`config.mk`:
```
export PLATFORM = asap7
export DESIGN_NAME = rr_encoder16_1_flat
export DESIGN_NICKNAME = d
export VERILOG_FILES = /design/src/rtl/rr_encoder16_1_if.sv /design/src/rtl/rr_encoder16_1.sv /design/src/flat_wrapper.sv
export SDC_FILE = /design/constraint.sdc
export NUM_CORES = 1
export LEC_CHECK = 0
export BUFFER_PORTS_ARGS = -buffer_cell BUFx2_ASAP7_75t_R
export CORE_MARGIN = 0.75
export CORE_UTILIZATION = 44
export CORNER = TC
export DETAILED_ROUTE_END_ITERATION = 10
export GPL_ROUTABILITY_DRIVEN = 1
export SLEW_MARGIN = 40
export SYNTH_ARGS = -nofsm -noshare
export SYNTH_HDL_FRONTEND = slang
export SYNTH_SLANG_ARGS = --single-unit
export TNS_END_PERCENT = 100
```
`constraint.sdc`:
```
# times in ps, capacitances in fF
create_clock -name clk -period 1020 [get_ports clk]
set_clock_uncertainty 15 [all_clocks]
set_input_delay 153 -clock clk [delete_from_list [all_inputs] [get_ports clk]]
set_output_delay 153 -clock clk [all_outputs]
set_load 5 [all_outputs]
```
`src/rtl/rr_encoder16_1_if.sv`:
```
// Request/emission bundle for rr_encoder16_1: request lines in, index stream out.
// The slave modport is the encoder side; master is the event source plus consumer.
interface rr_encoder16_1_if #(
    parameter int N     = 16,
    parameter int SEL_W = 4
);
    logic [N-1:0]     in;
    logic [SEL_W-1:0] out_sel;
    logic             out_valid;
    logic             out_ready;
    logic [N-1:0]     pend;

    modport master (
        output in,
        output out_ready,
        input  out_sel,
        input  out_valid,
        input  pend
    );

    modport slave (
        input  in,
        input  out_ready,
        output out_sel,
        output out_valid,
        output pend
    );
endinterface

```
`src/rtl/rr_encoder16_1.sv`:
```
// Collects N request lines into pending bits and emits each once as an index on a
// valid/ready stream. Define RR_ENC_FIXED_PRIO_EN for lowest-index-first instead of round-robin.
module rr_encoder16_1 #(
    parameter int N     = 16,
    parameter int SEL_W = 4
) (
    input logic            clk,
    input logic            rst_n,
    rr_encoder16_1_if.slave bus
);

    typedef enum logic {
        IDLE,
        BUSY
    } state_t;

    state_t           state;
    state_t           next_state;
    logic [SEL_W-1:0] ptr;
    logic [SEL_W-1:0] next_ptr;
    logic [SEL_W-1:0] sel_reg;
    logic [SEL_W-1:0] next_sel;
    logic [SEL_W-1:0] scan_idx;
    logic [SEL_W-1:0] found_idx;
    logic             found;
    logic             handshake;
    logic [N-1:0]     pend_reg;
    logic [N-1:0]     next_pend;
    logic [N-1:0]     clear_mask;

    always_comb begin
        next_state = state;
        next_ptr   = ptr;
        next_sel   = sel_reg;
        clear_mask = '0;
        found      = 1'b0;
        found_idx  = '0;
        scan_idx   = '0;
        handshake  = (state == BUSY) && bus.out_ready;

        // Scan from ptr upward; the SEL_W-bit add wraps N-1 back to 0 since N == 2**SEL_W.
        for (int k = 0; k < N; k++) begin
            scan_idx = ptr + SEL_W'(k);
            if (!found && pend_reg[scan_idx]) begin
                found     = 1'b1;
                found_idx = scan_idx;
            end
        end

        case (state)
            IDLE: begin
                if (found) begin
                    next_sel   = found_idx;
                    next_state = BUSY;
                end
            end
            BUSY: begin
                if (handshake) begin
                    clear_mask[sel_reg] = 1'b1;
                    next_ptr            = sel_reg + SEL_W'(1);
                    next_state          = IDLE;
                end
            end
            default: next_state = IDLE;
        endcase

`ifdef RR_ENC_FIXED_PRIO_EN
        next_ptr = '0;
`else
`endif

        // New requests are OR-ed in after the clear so a same-edge re-request survives.
        next_pend = (pend_reg & ~clear_mask) | bus.in;
    end

    always_ff @(posedge clk or negedge rst_n) begin
        if (!rst_n) begin
            state    <= IDLE;
            ptr      <= '0;
            sel_reg  <= '0;
            pend_reg <= '0;
        end else begin
            state    <= next_state;
            ptr      <= next_ptr;
            sel_reg  <= next_sel;
            pend_reg <= next_pend;
        end
    end

    assign bus.out_sel   = sel_reg;
    assign bus.out_valid = (state == BUSY);
    assign bus.pend      = pend_reg;

endmodule
```
`src/flat_wrapper.sv`:
```
// flat-port wrapper written by rule: the top's interface ports become plain ports
module rr_encoder16_1_flat 
#(
    parameter int N     = 16,
    parameter int SEL_W = 4
)
  (clk, rst_n, bus_in, bus_out_ready, bus_out_sel, bus_out_valid, bus_pend);
  rr_encoder16_1_if #(.N(N), .SEL_W(SEL_W)) bus_i ();
  input logic clk;
  input logic rst_n;
  input wire logic [$bits(bus_i.in)-1:0] bus_in;
  input wire logic [$bits(bus_i.out_ready)-1:0] bus_out_ready;
  output wire logic [$bits(bus_i.out_sel)-1:0] bus_out_sel;
  output wire logic [$bits(bus_i.out_valid)-1:0] bus_out_valid;
  output wire logic [$bits(bus_i.pend)-1:0] bus_pend;
  assign bus_i.in = bus_in;
  assign bus_i.out_ready = bus_out_ready;
  assign bus_out_sel = bus_i.out_sel;
  assign bus_out_valid = bus_i.out_valid;
  assign bus_pend = bus_i.pend;
  rr_encoder16_1 #(.N(N), .SEL_W(SEL_W)) u_core (.clk(clk), .rst_n(rst_n), .bus(bus_i));
endmodule
```
# --- After elaboration in Yosys (flattened, before gate mapping) ---
# Index checks and enable logic that the tools add are counted.
op_classes:
  mux: 71
  magnitude_cmp: 18
  addsub: 16
  bitwise_logic: 4
  n_reduce_logical: 34
op_table:
  columns: ["cell", "n"]
  rows:
  - ["< comparator 4 x 5 -> 1 bit, second input constant", 17]
  - ["binary-select mux 1 bit (select 4 bit)", 16]
  - ["2-to-1 mux 4 bit", 16]
  - ["2-to-1 mux 1 bit", 35]
  - ["adder 4 bit, second input constant", 8]
  - ["2-to-1 mux 16 bit", 2]
  - ["logical AND 1 bit", 17]
  - ["adder 4 x 3 -> 4 bit, second input constant", 4]
  - ["AND 16 bit", 1]
  - ["inverter 16 bit", 1]
  - ["bitwise OR 16 bit", 1]
  - ["zero test 1 bit", 15]
  - ["adder 4 x 1 -> 4 bit, second input constant", 2]
  - ["adder 4 x 2 -> 4 bit, second input constant", 2]
  - ["demux 1 bit (select 4 bit)", 1]
  - [">= comparator 4 x 1 -> 1 bit, second input constant", 1]
  - ["AND reduction 2 bit", 2]
  - ["case mux 1 bit (2 select lines)", 1]
  - ["inverter 1 bit", 1]
totals:
  out_inout_bits: 21
  input_bits: 19
  ff_bits: 25

# --- Longest topological paths before layout ---
# Gate-level depths: netlist of the first run.
depth:
  ltp_word: 50
  ltp_mapped: 14

# --- Worst setup path before layout of the first run ---
# No wires, ideal clock.
synth_path:
  path_kind: "register to register"
  startpoint: "register u_core.ptr[2]"
  endpoint: "register u_core.sel_reg[0], in the netlist u_core.bus.out_sel[0]"
  setup_time_ps: 25.5
  n_path_buf: 3
  arrival_time_ps: 477.6
  path_stages_with_launch: 14
  period_less_slack_ps: 518.0
  setup_slack_ps: 502.0
  path_cell_list: "DFFASRHQNx1 BUFx6f OR3x1 BUFx6f XNOR2x1 OR3x1 OA211x2 OR4x1 BUFx6f OR5x1 OR5x1 OA211x2 AO32x1 AOI21x1"
synth_between:
  elab_chain_cells: 49
synth_lines:
  columns: ["element", "line_no", "source"]
  rows:
  - ["from (decl)", "rr_encoder16_1.sv:19", "logic [SEL_W-1:0] ptr;"]
  - ["from (signal assigned)", "rr_encoder16_1.sv:84", "ptr <= next_ptr;"]
  - ["parallel branches: the longest is 49 deep, another holds adder 4 x 1 -> 4 bit", null, null]
  - ["to (signal assigned)", "rr_encoder16_1.sv:85", "sel_reg <= next_sel;"]
  - ["to (decl)", "rr_encoder16_1.sv:21", "logic [SEL_W-1:0] sel_reg;"]
# Several ways; the timed one is not identified. The select of a mux whose other input is x is not followed.
# A chain may end at the register's enable or synchronous reset.

# --- Final worst setup path of the first run ---
layout_path:
  startpoint: "register u_core.ptr[1]"
  endpoint: "register u_core.sel_reg[0], in the netlist u_core.bus.out_sel[0]"
# Same word-level chain as after synthesis.

==> metrics, run 1 <==
status=complete, no violations; slew margin rel.=43.9%; vias per cell=8.17; Synth Warn #=1; Final Power=0.464 mW; # diodes=0; clock tree buffer depth=2; MaxCap Viol Count=0; Placer Congestion=0.604; Crit-path slowest cell=OA211x2; WL/cell=between 2 and 2.5 µm; crit path DAT=661 ps; Worst-path clk slew=47 ps; CTS sink count=25; dpl hpwl=1020 µm; Port Buffer Count=39; RSZ-0062 raised after global routing=no; element type at the critical path start=register; Die X=11.9 µm; r2r worst-path depth=11; first-pass GRT wire length=~2000 µm; gr usage total=11.1%; row count=38; drt initial violations=171; setup TNS=0 ps; Hold Slack=~65 ps; Mapped Avg Cell Area=around 0.11 µm²; remaining global-route overflow=0; Min-Delay Path Class=register to register; Async SR Flop Fraction=100%; post-synth top area share=19.8%; Placed Area=approximately 52 µm²; pwr dens=8760 nW/µm²; CP cell instances=BUFx3, INVx1, OA211x2, OR3x1, OA211x2, OR4x1, OR5x1, OR5x1, OA211x2, AO32x1, AOI21x1; # hold bufs at CTS=0; Max Slew Vio Count=0; top cells by area, synth=DFFASRHQNx1 (20%), OA211x2 (13%), OR3x1 (9.1%); Crit Path Class=register to register; #FFs+latches synth=25; total CTS buffers=3; worst reg2reg startpoint=u_core.ptr[1]; Root Buffer=BUFx2; IO Pins=40; r2r setup slk=385 ps; hold path depth=2; Tightest Pin Transition=179 ps; Cells after Synth=between 400 and 500; hold path endpoint=u_core.bus.pend[2]; main flop type after synthesis=DFFASRHQNx1; max reg flops=16; Post-Route Utilization=49.5%; largest net degree at the start of global routing=67; Hold Vio Cnt, Final=0; vias in the first global route=3764; core area=approximately 110 µm²; leakage=between 30 and 40 nW; slowest cell delay on critical path=79 ps; Period Utilization, post-route=62.3%; Routed Antenna Nets=0; commonest non-fill, non-tap cell in the layout=OA211x2; Period minus WS final=635 ps; P&R area growth vs syn=10.4%; HP Start=u_core.bus.pend[2]; starting density of the core=44.8%; fin nets=482; Mapped Area=47.9 µm²; post-synthesis sequential area ratio=~20%; Max rail drop VDD=just over 3 mV; DR vias=4398; die height=11.9 µm; Setup Buffers After CTS=0; leading area contributor after synthesis=DFFASRHQNx1; WP data required=1046 ps; Worst R2R End=u_core.bus.out_sel[0]; First-pass DRT Iterations=4; full die area=143 µm²; # H-tree levels=1; Setup-failing EPs final=0; worst-path maximum fanout=35; Setup crit end kind=register; Final Cell Area=between 50 and 60 µm²; FMAX=1.57 GHz; Top cell by count, worst path=OA211x2; DRC Markers=0; Skew-Pair Late Insertion Delay=54 ps; TritonCTS clock tree=built; Distinct cells, synth=34; # resized after CTS=0; most frequent cells in the layout=OA211x2 (54), OR3x1 (50), BUFx2 (42); WL final=around 1300 µm; share of cells above drive strength 1=36.8%
power breakdown:
group / internal [mW] / switching, mW / total (mW) / leakage, nW
Combinational: 0.182 / 0.218 / 0.400 / 33.4
Clock: 0.00716 / 0.00910 / 0.0163 / 0.512
Sequential: 0.0358 / 0.0116 / 0.0474 / 4.97
Total: 0.225 / 0.238 / 0.464 / 38.9
per-layer routing:
layer  track usage, %  vias to the layer above  routed length (µm)
M1                  -                     1626                   -
M2               27.3                     2416                 494
M3               22.8                      328                 646
M4               1.78                       28                 128
M5               2.18                        0                  24
M6                  0                        0                   0
M7                  0                        -                   0
metrics by stage:
stage / setup WS [ps] / cells
2_1_floorplan: 502 / 441
3_3_place_gp: 368 / 529
3_5_place_dp: 362 / 532
4_1_cts: 361 / 536
5_1_grt: 366 / 538
6_report: 385 / 538
synth_stat cells (12+ instances only):
master,count
OA211x2,54
OR3x1,50
INVx1,36
AO21x1,32
NAND2x1,31
DFFASRHQNx1,25
BUFx2,21
OA21x2,21
AND3x1,19
OR4x1,16
NOR2x1,14
OR2x2,12
XNOR2x2,12
cell families (layout without fill, tap and decap cells):
logic type                Yosys count  count (layout)  share of synthesized area (%)
and+or+nand+nor                   164             164                           31.5
AOI/OAI and AO/OA                 146             146                           34.9
buffers and inverters              65              86                           8.30
DFF                                25              25                           19.8
xor gates and xnor gates           16              16                           5.41
other                               1              25                         0.0912
critical path, delay by kind of cell (launching register included):
kind	cells	cell delay, ps
compound gates	5	206
buf+inv	2	122
flops	1	63
simple gates	4	206
final cells by class:
class                   instances  area (µm²)
fillers                       603        54.0
repair buffers                 46        3.72
flip-flops and latches         25        9.48
well taps                      76        2.22
multi-input cells             326        34.4
clock buffers                   4       0.423
inverters                      36        1.57
tie cells                      25        1.09
worst max path at each step:
stage | start | endpoint | slack, ps | cells past startpoint
final | u_core.ptr[1] | u_core.bus.out_sel[0] | 385 | 11
after global routing | u_core.ptr[1] | u_core.bus.out_sel[0] | 366 | 11
after CTS | u_core.ptr[3] | u_core.bus.out_sel[0] | 361 | 10
after detailed placement | u_core.ptr[3] | u_core.bus.out_sel[0] | 362 | 10
after global placement | u_core.ptr[3] | u_core.bus.out_sel[0] | 368 | 10
after floorplan | u_core.ptr[2] | u_core.bus.out_sel[0] | 502 | 13
(Power assumes the default switching activity.)
==> run 2, diff against run 1 <==
PLACE_DENSITY = 0.67   (was not set)
clock period = 550 ps   (was 1020 ps; I/O delays follow)
==> run 2 against run 1 <==
  * Non-clock buffer count rose by 15
  * Via count rose by 1.8%
  * Sequential share of layout area fell by 0.42 points
  * Power rose by 92%
  * Routed wire length rose by 0.62%
  * Global-route usage rose by 0.067 points
  * Count of clock-buffer cells in the layout did not move
  * Final cell count rose by 2.8%
  * Maximum frequency rose by 18%
  * First-iteration DRC count fell by 6.4%
  * Hold slack got worse by 43 ps
  * Critical path type unchanged
  * Largest power group unchanged
==> metrics, run 2 (synthesis results as in run 1) <==
status=complete, no violations; starting density of the core=44.8%; Sw Share=50.6%; WL/cell=roughly 2.4 µm; first-pass GRT wire length=~2000 µm; Min-Delay Path Class=primary input to async pin; Tightest Pin Transition=about 160 ps; WL M2=between 400 and 500 µm; worst-path maximum fanout=30; vias per cell=8.10; Routed Antenna Nets=0; Combinational Power Share=~87%; Int Power=0.440 mW; FMAX=1.85 GHz; total CTS buffers=3; r2r worst-path depth=11; DR vias=~4500; element type at the critical path start=register; remaining global-route overflow=0; slowest cell delay on critical path=slightly above 80 ps; gr usage total=11.2%; Crit-path slowest cell=DFFASRHQNx1; share of cells above drive strength 1=39.0%; WL final=1300 µm; Port Buffer Count=39; First-pass DRT Iterations=4; Final Non-Filler Cells=553; Placer Congestion=0.610; CTS sink count=25; Post-Route Utilization=50.7%; crit path DAT=563 ps; IO Pins=40; NetSw=0.452 mW; M4 WL=about 150 µm; Die X=about 12 µm; Hold Vio Cnt, Final=0; Skew-Pair Late Insertion Delay=53 ps; CP cell instances=BUFx12, NAND2x1, OA211x2, OR4x1, OA211x2, OR3x1, OR5x1, OR5x1, OA211x2, AO32x1, AOI21x1; Setup-failing EPs final=0; row count=38; # H-tree levels=1; Max Slew Vio Count=0; critical path startpoint=u_core.ptr[0]; M3 wire len=around 650 µm; delay-heaviest family, CP=simple AND/OR/NAND/NOR gates; pwr dens=16400 nW/µm²; slew margin rel.=50.7%; DRC Markers=0; max reg flops=16; clock share of power=3.4%; MaxCap Viol Count=0; setup TNS=0 ps; Worst-path clk slew=~46 ps; leakage=40.5 nW; Root Buffer=BUFx2; clock tree buffer depth=2; Seq pwr share=9.9%; Period Utilization, post-route=98.1%; # diodes=0; Worst R2R End=u_core.bus.out_sel[0]; RSZ-0062 raised after global routing=no; WP data required=573 ps; Period minus WS final=539 ps; largest net degree at the start of global routing=60; full die area=approximately 140 µm²; dpl hpwl=1050 µm; Setup crit end kind=register; most frequent cells in the layout=OA211x2 (54), OR3x1 (50), BUFx2 (42); fin nets=just under 500; worst reg2reg startpoint=u_core.ptr[0]; commonest non-fill, non-tap cell in the layout=OA211x2; r2r setup slk=11 ps; core area=around 110 µm²; TritonCTS clock tree=built; Top cell by count, worst path=OA211x2; die height=11.9 µm; Placed Instances=546; P&R area growth vs syn=13.1%; drt initial violations=160; Critical path buffers and inverters=1; vias in the first global route=around 3900; Crit Path Class=register to register; Max rail drop VDD=6.47 mV
[run 2: worst register-to-register path: cells and delay by family, from the launching register on]
family | cells | stage delay, ps
flops | 1 | 82
compound gates | 5 | 172
simple gates | 5 | 216
buf+inv | 1 | 42
[run 2: per-stage QoR]
stage / total power [mW] / hold WS (ps) / area [µm²] / worst slack (ps)
finish: 0.892 / 22.2 / 54.2 / 10.6
floorplan: 0.743 / 46.3 / 49.0 / 32.0
CTS: 0.876 / 22.4 / 53.9 / 8.10
detailed placement: 0.845 / 67.4 / 53.5 / 6.64
global route: 0.923 / 19.6 / 54.2 / 1.94
global placement: 0.842 / 66.7 / 53.5 / 14.6
[run 2: cell type report]
type / count / area, µm²
sequential: 25 / 9.48
tie: 25 / 1.09
inverter: 36 / 1.59
clock buffer: 4 / 0.423
fill: 618 / 52.7
tap: 76 / 2.22
multi-input combinational: 326 / 34.4
timing repair buffer: 61 / 4.99
[run 2: worst max path at each step]
stage	to	cells after the start	slack, ps
2_1_floorplan	u_core.bus.out_sel[0]	13	32
3_3_place_gp	u_core.bus.out_sel[0]	10	15
3_5_place_dp	u_core.bus.out_sel[0]	10	7
4_1_cts	u_core.bus.out_sel[0]	10	8
5_1_grt	u_core.bus.out_sel[0]	11	2
6_report	u_core.bus.out_sel[0]	11	11
[run 2: what timing repair did]
action | CTS | global route
hold buffers | 0 | 0
endpoints found under the setup margin | 0 | 2
gates resized for setup | 0 | 2
hold endpoints to repair | 0 | 0
setup buffers | 0 | 2
[run 2: layer usage]
metal / up-vias / share of wire (%) / global-route usage, %
M5: 0 / 1.6 / 1.91
M7: - / 0 / 0
M4: 29 / 12 / 1.84
M6: 0 / 0 / 0
M1: 1656 / - / -
M2: 2424 / 37 / 27.5
M3: 370 / 50 / 23.1
[run 2: power groups by stage]
stage / combinational (mW) / sequential (mW) / clock (mW)
final: 0.772 / 0.0886 / 0.0304
after global routing: 0.801 / 0.0898 / 0.0324
after CTS: 0.757 / 0.0888 / 0.0307
after detailed placement: 0.754 / 0.0907 / 0
after global placement: 0.751 / 0.0907 / 0
after floorplan: 0.670 / 0.0733 / 0
==> run 3, diff against run 2 <==
CORE_UTILIZATION = 50   (was 44)
PLACE_DENSITY = 0.74   (was 0.67)
==> run 3 against run 2 <==
  * Maximum frequency rose by 0.14%
  * Register-to-register slack barely moved
  * Combinational power fell by 0.5%
  * Routed wire length fell by 5.8%
  * Worst setup slack improved by 0.76 ps
  * Critical endpoint unchanged
  * Critical path depth did not move
  * Final area fell by 0.78%
  * Non-clock buffer count fell by 3
  * First-iteration DRC count rose by 24%
  * Hold slack got worse by 0.41 ps
  * Flip-flop and latch count did not move
  * Global-route usage rose by 0.68 points
==> metrics, run 3 (synthesis results as in run 1) <==
clock tree buffer depth=2; element type at the critical path start=register; WL final=1230 µm; M3 wire len=633 µm; status=complete, no violations; Setup-failing EPs final=0; most frequent cells in the layout=OA211x2 (54), OR3x1 (49), BUFx2 (42); FMAX=1.86 GHz; # hold bufs at CTS=0; drt initial violations=198; Post-Route Utilization=56.6%; share of cells above drive strength 1=between 30% and 40%; dpl hpwl=between 1000 and 1500 µm; fin nets=approximately 490; commonest non-fill, non-tap cell in the layout=OA211x2; Worst-path clk slew=47 ps; Root Buffer=BUFx2; Die X=11.3 µm; Hold Vio Cnt, Final=0; max reg flops=16; WL M2=between 400 and 500 µm; Min-Delay Path Class=primary input to async pin; r2r worst-path depth=11; critical path startpoint=u_core.ptr[0]; Skew-Pair Late Insertion Delay=53 ps; slew margin rel.=51.2%; first-pass GRT wire length=1920 µm; worst-path maximum fanout=45; Placed Area=53.4 µm²; Period minus WS final=around 540 ps; remaining global-route overflow=0; Period Utilization, post-route=between 90% and 100%; Port Buffer Count=39; # diodes=0; Worst Setup EP=u_core.bus.out_sel[0]; Max rail drop VDD=5.58 mV; Crit Path Class=register to register; RSZ-0062 raised after global routing=no; CTS sink count=25; Setup Buffers After CTS=0; crit path DAT=557 ps; WL/cell=2.25 µm; P&R area growth vs syn=12.2%; row count=36; Worst R2R End=u_core.bus.out_sel[0]; Max Slew Vio Count=0; Routed Antenna Nets=0; # H-tree levels=1; Setup crit end kind=register; M4 WL=160 µm; setup TNS=0 ps; DR vias=between 4000 and 5000; leakage=just over 40 nW; r2r setup slk=11 ps; WP data required=569 ps; pwr dens=16500 nW/µm²; core area=95.0 µm²; die height=11.3 µm; vias in the first global route=3880; TritonCTS clock tree=built; number of fill cells=547; total CTS buffers=3; Tightest Pin Transition=156 ps; worst reg2reg startpoint=u_core.ptr[0]; # resized after CTS=0; largest net degree at the start of global routing=46; Final Cell Area=53.8 µm²; starting density of the core=50.5%; full die area=approximately 130 µm²; First-pass DRT Iterations=4; gr usage total=11.9%; MaxCap Viol Count=0; DRC Markers=0; Placer Congestion=0.673; vias per cell=8.09; IO Pins=40
-- run 3: layout make-up --
class | instances | area, µm² | share of cell area, %
Multi-Input combinational cell | 326 | 34.5 | 64.0
Tie cell | 25 | 1.09 | 2.03
Tap cell | 72 | 2.10 | 3.90
Sequential cell | 25 | 9.48 | 17.6
Timing Repair Buffer | 58 | 4.68 | 8.70
Inverter | 36 | 1.57 | 2.93
Clock buffer | 4 | 0.423 | 0.786
-- run 3: how the worst min path moves through the flow --
stage | startpoint | cells past startpoint | endpoint
floorplan | rst_n | 0 | u_core.bus.out_sel[0]
global placement | u_core.bus.pend[14] | 2 | u_core.bus.pend[14]
detailed placement | u_core.bus.out_valid | 2 | u_core.bus.out_valid
CTS | bus_in[7] | 2 | u_core.bus.pend[7]
global route | bus_in[2] | 2 | u_core.bus.pend[2]
finish | rst_n | 1 | u_core.bus.pend[5]
-- run 3: metal layers --
layer | vias up | GRT usage, % | part of all wire [%]
M3 | 382 | 25.8 | 52
M1 | 1649 | - | -
M5 | 0 | 1.98 | 1.8
M6 | 0 | 0 | 0
M4 | 34 | 2.71 | 13
M7 | - | 0 | 0
M2 | 2354 | 26.8 | 33
-- run 3: worst max-delay path, stage by stage, from the launching register on --
cell and delay (ps):
DFFASRHQNx1 75, BUFx6f 39, NAND2x1 20, OA211x2 43, OR2x2 36, OA211x2 40, OR4x1 47, OR5x1 58
OR5x1 48, OA211x2 40, AO32x1 34, AOI21x1 13
-- run 3: where the power goes --
part / switching, mW / leakage (nW) / internal [mW] / total, mW
combinational: 0.409 / 34.7 / 0.358 / 0.768
sequential: 0.0216 / 4.97 / 0.0663 / 0.0879
clock: 0.0169 / 0.512 / 0.0133 / 0.0301
total: 0.448 / 40.2 / 0.438 / 0.886
-- run 3: stage by stage --
step	cells	setup slack, ps	total power [mW]	hold slack [ps]
floorplan	441	32.0	0.743	46.3
global placement	542	28.1	0.841	66.8
detailed placement	542	24.5	0.846	68.5
CTS	546	18.3	0.876	25.0
global route	546	1.69	0.916	22.6
finish	546	11.3	0.886	21.7
